**config.mk**
```make
export PLATFORM = ihp-sg13g2
export DESIGN_NAME = audio_linear_resampler
export DESIGN_NICKNAME = d
export VERILOG_FILES = /design/src/rtl/audio_resamp_pkg.sv /design/src/rtl/audio_frac_tick_gen.sv /design/src/rtl/audio_linear_resampler.sv
export SDC_FILE = /design/constraint.sdc
export NUM_CORES = 1
export LEC_CHECK = 0
export ABC_AREA = 1
export BUFFER_PORTS_ARGS = -buffer_cell sg13g2_buf_2
export CORE_ASPECT_RATIO = 1.4
export CORE_UTILIZATION = 50
export DETAILED_ROUTE_END_ITERATION = 8
export PLACE_DENSITY_LB_ADDON = 0.2
export REMOVE_ABC_BUFFERS = 1
export SLEW_MARGIN = 20
export SYNTH_ARGS = -nofsm -noshare
export SYNTH_HDL_FRONTEND = slang
export SYNTH_SLANG_ARGS = --single-unit
```
**constraint.sdc**
```tcl
create_clock -name clk -period 6.6 [get_ports clk]
set_clock_uncertainty 0.15 [all_clocks]
set_input_delay 0.99 -clock clk [delete_from_list [all_inputs] [get_ports clk]]
set_output_delay 0.99 -clock clk [all_outputs]
set_load 0.005 [all_outputs]
```
**src/rtl/audio_resamp_pkg.sv**
```systemverilog
// Shared types and constants for the linear audio resampler.
// The optional dither LFSR constants are only consumed when AUDIO_RESAMP_DITHER_EN is defined.
package audio_resamp_pkg;

    localparam int unsigned DEF_IW           = 16;
    localparam int unsigned DEF_FW           = 12;
    localparam int unsigned DEF_MCLK_RATE    = 53693175;
    localparam int unsigned DEF_DATA_CLK_IN  = 300000;
    localparam int unsigned DEF_DATA_CLK_OUT = 48000;

    typedef logic signed [DEF_IW-1:0] sample_t;
    typedef logic        [DEF_FW-1:0] mu_t;

    // round(2^fw * rate_in / mclk), computed in 64 bits to avoid overflow
    function automatic int unsigned calc_step(input int unsigned fw,
                                              input int unsigned rate_in,
                                              input int unsigned mclk);
        logic [63:0] num;
        num = (64'd1 << fw) * 64'(rate_in);
        return 32'((num + 64'(mclk / 2)) / 64'(mclk));
    endfunction

    localparam int unsigned STEP       = calc_step(DEF_FW, DEF_DATA_CLK_IN, DEF_MCLK_RATE);
    localparam int unsigned ROUND_HALF = 1 << (DEF_FW - 1);

    // Galois form of x^16+x^14+x^13+x^11+1, shifting right
    localparam logic [15:0] LFSR_POLY = 16'hB400;
    localparam logic [15:0] LFSR_SEED = 16'hACE1;

endpackage

```
**src/rtl/audio_frac_tick_gen.sv**
```systemverilog
// Fractional rate tick generator: exactly TICK_RATE one-cycle ticks per CLK_RATE clocks.
// Reusable by any audio rate converter needing an exact-average output cadence.
module audio_frac_tick_gen #(
    parameter int unsigned TICK_RATE = 48000,
    parameter int unsigned CLK_RATE  = 53693175
) (
    input  logic clk,
    input  logic reset_n,
    output logic tick
);

    logic [31:0] acc;
    logic [32:0] sum;

    always_comb begin
        sum  = {1'b0, acc} + 33'(TICK_RATE);
        tick = (sum >= 33'(CLK_RATE));
    end

    always_ff @(posedge clk or negedge reset_n) begin
        if (!reset_n) begin
            acc <= '0;
        end else if (tick) begin
            acc <= 32'(sum - 33'(CLK_RATE));
        end else begin
            acc <= sum[31:0];
        end
    end

endmodule

```
**src/rtl/audio_linear_resampler.sv**
```systemverilog
// Linear-interpolating resampler from ~DATA_CLK_IN to an exact-average DATA_CLK_OUT stream.
// Define AUDIO_RESAMP_DITHER_EN to replace the round-half term with LFSR rectangular dither.
module audio_linear_resampler
    import audio_resamp_pkg::*;
#(
    parameter int unsigned IW           = DEF_IW,
    parameter int unsigned FW           = DEF_FW,
    parameter int unsigned MCLK_RATE    = DEF_MCLK_RATE,
    parameter int unsigned DATA_CLK_IN  = DEF_DATA_CLK_IN,
    parameter int unsigned DATA_CLK_OUT = DEF_DATA_CLK_OUT
) (
    input  logic                 clk,
    input  logic                 reset_n,
    input  logic                 in_valid,
    input  logic signed [IW-1:0] data_in,
    output logic signed [IW-1:0] data_out,
    output logic                 out_valid,
    output logic                 stale
);

    localparam int unsigned PH_STEP = calc_step(FW, DATA_CLK_IN, MCLK_RATE);
    localparam int unsigned PW      = IW + FW + 2;
    localparam logic [FW:0]   PH_INC  = PH_STEP[FW:0];
    localparam logic [FW:0]   PH_MAX  = {1'b0, {FW{1'b1}}};
    localparam logic [FW-1:0] ROUND_C = {1'b1, {(FW-1){1'b0}}};

    logic                 tick;
    logic [FW:0]          ph, ph_sum;
    logic                 ph_sat;
    logic signed [IW-1:0] x_prev, x_cur;
    logic                 s1_valid;
    logic signed [IW:0]   s1_d;
    logic signed [IW-1:0] s1_xp;
    logic [FW-1:0]        s1_mu;
    logic [FW-1:0]        rnd_term;
    logic signed [PW-1:0] d_ext, mu_ext, p, p_rnd;
    logic signed [IW-1:0] y;

    audio_frac_tick_gen #(
        .TICK_RATE (DATA_CLK_OUT),
        .CLK_RATE  (MCLK_RATE)
    ) u_tick (
        .clk     (clk),
        .reset_n (reset_n),
        .tick    (tick)
    );

    always_comb begin
        ph_sum = ph + PH_INC;
        ph_sat = (ph_sum >= PH_MAX);
    end

    always_ff @(posedge clk or negedge reset_n) begin
        if (!reset_n) begin
            ph     <= '0;
            x_prev <= '0;
            x_cur  <= '0;
            stale  <= 1'b0;
        end else if (in_valid) begin
            ph     <= '0;
            x_prev <= x_cur;
            x_cur  <= data_in;
            stale  <= 1'b0;
        end else begin
            ph <= ph_sat ? PH_MAX : ph_sum;
            if (ph_sat) begin
                stale <= 1'b1;
            end
        end
    end

    // S1 samples the register values, so a coincident in_valid shift is not seen
    always_ff @(posedge clk or negedge reset_n) begin
        if (!reset_n) begin
            s1_valid <= 1'b0;
            s1_d     <= '0;
            s1_xp    <= '0;
            s1_mu    <= '0;
        end else begin
            s1_valid <= tick;
            if (tick) begin
                s1_d  <= {x_cur[IW-1], x_cur} - {x_prev[IW-1], x_prev};
                s1_xp <= x_prev;
                s1_mu <= ph[FW-1:0];
            end
        end
    end

`ifdef AUDIO_RESAMP_DITHER_EN
    logic [15:0] lfsr;

    always_ff @(posedge clk or negedge reset_n) begin
        if (!reset_n) begin
            lfsr <= LFSR_SEED;
        end else if (tick) begin
            lfsr <= lfsr[0] ? ((lfsr >> 1) ^ LFSR_POLY) : (lfsr >> 1);
        end
    end

    assign rnd_term = lfsr[15 -: FW];
`else
    assign rnd_term = ROUND_C;
`endif

    always_comb begin
        d_ext  = PW'(s1_d);
        mu_ext = PW'({1'b0, s1_mu});
        p      = d_ext * mu_ext;
        p_rnd  = p + $signed(PW'(rnd_term));
        y      = IW'(PW'(s1_xp) + (p_rnd >>> FW));
    end

    always_ff @(posedge clk or negedge reset_n) begin
        if (!reset_n) begin
            data_out  <= '0;
            out_valid <= 1'b0;
        end else begin
            out_valid <= s1_valid;
            if (s1_valid) begin
                data_out <= y;
            end
        end
    end

endmodule
```
==> results of run 1 <==
==> stage by stage <==
step | util | std cells | area, um^2
3_3_place_gp | 0.501 | 2507 | 28200
4_1_cts | 0.541 | 2568 | 30500
6_report | 0.541 | 2568 | 30500
3_5_place_dp | 0.501 | 2507 | 28200
5_1_grt | 0.541 | 2568 | 30500
2_1_floorplan | - | 2370 | 27200
==> worst max-delay path by stage <==
stage	start	to	slack, ps
6_report	s1_mu[5]	data_out[15]	1920
5_1_grt	s1_d[2]	data_out[15]	1360
4_1_cts	s1_d[2]	data_out[15]	1900
3_5_place_dp	s1_d[2]	data_out[15]	1910
3_3_place_gp	s1_d[2]	data_out[15]	2060
2_1_floorplan	u_tick.acc[7]	u_tick.acc[27]	1780
==> flip-flops by register name (all words and copies together) (netlist names) <==
register	flops
u_tick.acc	32
s1_d	17
data_out	16
s1_xp	16
x_cur	16
x_prev	16
ph	12
s1_mu	12
out_valid	1
s1_valid	1
stale	1
==> Yosys cell counts <==
cell        n
or2_1       8
a21o_1     34
buf_8      21
dfrbpq_1  140
nor4_1      2
a221oi_1    2
nand2b_2    3
nand4_1     5
a21oi_2     3
nand2_2    63
nor3_1     15
nor2b_1    56
and2_1     42
nand3b_1    6
nand2_1   570
a21oi_1   163
buf_16      4
xnor2_1   243
mux2_1      6
buf_4      13
a22oi_1    16
nand2b_1   71
buf_1      59
nor2_1    217
nor2_2      5
inv_2       4
buf_2       7
inv_1     290
o21ai_1   118
xor2_1    156
nand3_1   132
==> cell type report <==
| type | instances | area (um^2) |
|---|---|---|
| clock inverter | 12 | 65.3 |
| inverter | 294 | 1610 |
| timing repair buffer | 137 | 1060 |
| sequential | 140 | 6860 |
| multi-input combinational | 1936 | 18700 |
| clock buffer | 49 | 2220 |
| fill | 3387 | 25900 |
==> worst max-delay path, delay by kind of cell (launching register included) <==
kind	cells	cell delay (ps)
simple gates	36	3360
buf+inv	3	420
xor+xnor	2	280
flops	1	230
compound gates	1	120
==> routing by layer <==
| layer | vias up | GRT usage | share of wire | wire, um |
|---|---|---|---|---|
| Metal1 | 7939 | - | - | - |
| Metal2 | 6267 | 0.241 | 0.59 | 29800 |
| Metal3 | 313 | 0.123 | 0.36 | 18500 |
| Metal4 | 3 | 0.00425 | 0.047 | 2370 |
| Metal5 | - | 0 | 0.00045 | 23 |
==> cells by family (layout without fill, tap and decap cells) <==
| family | after synthesis | after routing | share of synthesized area |
|---|---|---|---|
| mux | 6 | 6 | 0.00381 |
| xor+xnor | 399 | 399 | 0.203 |
| flops | 140 | 140 | 0.240 |
| buf+inv | 398 | 492 | 0.104 |
| compound gates | 336 | 336 | 0.113 |
| simple gates | 1195 | 1195 | 0.336 |
==> power by group <==
group	internal (mW)	switching (mW)	total (mW)
sequential	1.18	0.0149	1.19
combinational	0.0408	0.0626	0.104
clock	1.08	0.374	1.45
==> run_results.csv, run 1 <==
group,metric,value,unit
hold_path,whs_endpoint,"u_tick.acc[2]",
hold_path,hold_class,"flop to flop",
critical_path,ff2ff_path_depth,42,
floorplan,io_pins,37,
clock_tree,post_cts_resized,0,
timing,setup_viol_count_final,0,
power_and_ir_drop,irDropWorstVdd,7.99,mV
clock_tree,cts_setup_buffers,0,
critical_path,worst_ep_arrival_time,4700,ps
global_routing,grt_usage,0.0894,
global_routing,first_global_vias,13957,
clock_tree,numClockSinks,140,
drt,finalWirelength,50.7,mm
outcome,status,"complete, but fails checks",
drt,viasPerCell,5.65,
hold_path,worstHoldPathCells,1,
floorplan,die_y,318,um
outcome,violations,"fanout limit",
critical_path,start_kind,"flop",
timing,hold-worst-slack,129,ps
timing,drv_fanout,1,
global_routing,overflow,0,
synthesis,ys_top_cells_by_area,"dfrbpq_1 24%, nand2_1 14%, xnor2_1 12%",
critical_path,cp_max_fo,8,
floorplan,dieArea,75300,um^2
synthesis,netlist_area,28500,um^2
clock_tree,clock_latency,290,ps
place,gp_congestion,0.465,
layout,final_common_cell,"nand2_1",
power_and_ir_drop,power.density,90.0,nW/um^2
critical_path,crit_top_cell,"nand3_1",
critical_path,critPathRequiredTime,6620,ps
power_and_ir_drop,leakagePower,1760,nW
critical_path,rrSetupSlack,1920,ps
critical_path,critPathMaxStageDelay,230,ps
drt,ant_nets,0,
drt,drc_errors,0,
place,port_buffers,36,
critical_path,cp-end-kind,"flop",
layout,antennaDiodeCount,0,
timing,final.min_clock_period,4680,ps
drt,drt-pass1-iter-count,5,
layout,syn2layout_area_growth,6.97,%
global_routing,grt_max_degree,17,
global_routing,grt_pass1_wl,82.9,mm
timing,relSlewSlack,0.846,
clock_tree,hold_buffers,0,
floorplan,rows,74,
layout,drive_gt1_frac,0.0635,
clock_tree,cts-root-buf,"buf_16",
place,dp_worst_setup_slack,1910,ps
timing,fmax,214,MHz
synthesis,yosysWarnings,1,
critical_path,crit_path_top_delay_cell,"dfrbpq_1",
timing,rsz0062_at_grt,"no",
synthesis,ys_seq_elements,140,
clock_tree,numCtsBuffers,49,
power_and_ir_drop,total_power,2.75,mW
critical_path,worst-setup-path-type,"flop to flop",
timing,hold_viol,0,
synthesis,yosys.area.top_type,"dfrbpq_1",
floorplan,initial_core_util,0.506,
synthesis,ys_seq_area_frac,0.240,
timing,fin_ws,1920,ps
floorplan,num_tap_cells,0,
timing,fin_crit_sh,0.710,
clock_tree,clk_path_buf_depth,3,
critical_path,rr_startpoint,"s1_mu[5]",
clock_tree,htree_num_levels,5,
drt,wire_per_inst,19.7,um
floorplan,die_x,237,um
synthesis,synth_top_cell_area_share,0.240,
drt,drt-initial-drc-count,699,
clock_tree,cts_tree,"built",
synthesis,ys_types,31,
timing,setup-tns-final,0,ps
drt,vias,14522,
critical_path,worstReg2RegEnd,"data_out[15]",
global_routing,antenna_found_initial,0,
floorplan,core_area,56400,um^2
synthesis,postSynthCellCount,2474,
timing,maxSlewViolCount,0,
hold_path,hp-start,"u_tick.acc[2]",
clock_tree,clk_pin_slew_worst_paths,20,ps
flow_run,drv_cap,0,
layout,final_cell_mix,"570 x nand2_1, 302 x inv_1, 243 x xnor2_1, 217 x nor2_1, 163 x a21oi_1",
layout,nets,2577,
place,dp_hpwl,41.5,mm
synthesis,syn_area_per_cell,11.5,um^2
timing,worstMarginPinSlew,386,ps
Note: power is estimated with default switching activity, not from simulation.
==> run 2: changes to the inputs <==
Clock period 6.6 ns to 4.9 ns, I/O delays scaled along.
==> run_results.csv, run 2 (synthesized netlist as in run 1, its figures left out) <==
group,metric,value,unit
layout,drive_gt1_frac,0.0697,
critical_path,cp-end-kind,"flop",
power_and_ir_drop,total_power,3.71,mW
drt,routed-wl-metal3,18.9,mm
timing,fin_crit_sh,0.908,
timing,hold-worst-slack,128,ps
timing,relSlewSlack,0.814,
drt,drt-pass1-iter-count,4,
layout,largest_register_ffs,32,
clock_tree,clk_pin_slew_worst_paths,20,ps
timing,hold_viol,0,
critical_path,worst-setup-path-type,"flop to flop",
layout,nets,2593,
global_routing,grt_usage,0.0911,
clock_tree,numClockSinks,140,
hold_path,hold_class,"flop to flop",
critical_path,worst_ep_arrival_time,4470,ps
drt,wl_metal2,30.2,mm
layout,final_cell_mix,"570 x nand2_1, 302 x inv_1, 243 x xnor2_1, 217 x nor2_1, 163 x a21oi_1",
drt,ant_nets,0,
layout,final_common_cell,"nand2_1",
clock_tree,cts_tree,"built",
clock_tree,cts-root-buf,"buf_16",
drt,drc_errors,0,
global_routing,grt_pass1_wl,84.7,mm
critical_path,start_kind,"flop",
floorplan,dieArea,75300,um^2
floorplan,die_y,318,um
drt,wire_per_inst,19.9,um
place,dp_hpwl,42.0,mm
power_and_ir_drop,power.density,121,nW/um^2
clock_tree,clk_path_buf_depth,3,
clock_tree,numCtsBuffers,49,
timing,maxSlewViolCount,0,
global_routing,grt_max_degree,17,
timing,drv_fanout,1,
layout,final_cells,2584,
timing,fmax,225,MHz
clock_tree,clock_latency,290,ps
global_routing,antenna_found_initial,0,
drt,vias,14741,
critical_path,crit_top_cell,"nand2_1",
layout,antennaDiodeCount,0,
flow_run,drv_cap,0,
place,dp_cells,2513,
critical_path,critPathMaxStageDelay,270,ps
critical_path,crit_path_top_delay_cell,"dfrbpq_1",
timing,fin_ws,450,ps
floorplan,initial_core_util,0.506,
global_routing,first_global_vias,14162,
power_and_ir_drop,leakagePower,1740,nW
timing,setup_viol_count_final,0,
outcome,violations,"fanout limit",
layout,regMostFlops,"u_tick.acc",
power_and_ir_drop,irDropWorstVdd,2.43,mV
clock_tree,hold_buffers,0,
floorplan,core_area,56400,um^2
floorplan,io_pins,37,
timing,worstMarginPinSlew,466,ps
drt,wl_metal4,2.37,mm
place,port_buffers,36,
drt,viasPerCell,5.70,
floorplan,num_tap_cells,0,
drt,drt-initial-drc-count,779,
layout,largestRegisters,"u_tick.acc x32, s1_d x17",
layout,syn2layout_area_growth,7.55,%
critical_path,critPathRequiredTime,4920,ps
outcome,status,"complete, but fails checks",
drt,finalWirelength,51.5,mm
place,dp_worst_setup_slack,433,ps
floorplan,rows,74,
place,gp_congestion,0.467,
clock_tree,htree_num_levels,5,
critical_path,cp_max_fo,8,
timing,final.min_clock_period,4450,ps
global_routing,overflow,0,
floorplan,die_x,237,um
-- run 2: critical path, delay by kind of cell (launching register included) --
kind | cells | cell delay, ps
flops | 1 | 270
buf+inv | 2 | 230
xor+xnor | 9 | 1430
simple gates | 18 | 1420
compound gates | 7 | 830
-- run 2: worst paths after layout --
| path | startpoint | end | slack (ps) | cells after the start |
|---|---|---|---|---|
| setup / recovery | s1_mu[3] | data_out[14] | 450 | 36 |
| hold / removal | u_tick.acc[6] | u_tick.acc[6] | 130 | 2 |
| setup reg to reg | s1_mu[3] | data_out[14] | 450 | 36 |
| hold reg to reg | u_tick.acc[6] | u_tick.acc[6] | 130 | 2 |
| max in group asynchronous | reset_n | ph[0] | 3020 | 5 |
| min in group asynchronous | reset_n | data_out[9] | 580 | 1 |
-- run 2: cell type report --
type	count	area, um^2
Clock buffer	49	2220
Sequential cell	140	6870
Timing Repair Buffer	153	1210
Clock inverter	12	65.3
Fill cell	3380	25700
Multi-Input combinational cell	1936	18700
Inverter	294	1610
-- run 2: power breakdown --
part           total (mW)  internal [mW]  switching [mW]
Clock                1.97           1.45           0.512
Combinational       0.141         0.0552          0.0853
Sequential           1.60           1.58          0.0199
Total                3.71           3.09           0.617
-- run 2: layer usage --
| layer | up-vias | share of wire | GRT usage |
|---|---|---|---|
| Metal1 | 7978 | - | - |
| Metal4 | 4 | 0.046 | 0.00469 |
| Metal2 | 6436 | 0.59 | 0.245 |
| Metal3 | 323 | 0.37 | 0.126 |
| Metal5 | - | 0.00037 | 0 |
-- run 2: stage by stage --
stage	setup TNS [ps]	util	instance area (um^2)
after floorplan	0	-	27200
after global placement	0	0.502	28300
after CTS	0	0.542	30600
after detailed placement	0	0.502	28300
after global routing	-2.46	0.544	30700
final	0	0.544	30700
-- run 2: timing repair --
item | in CTS | in global routing
endpoints found under the setup margin | 0 | 3
setup buffers | 0 | 10
gates resized for setup | 0 | 11
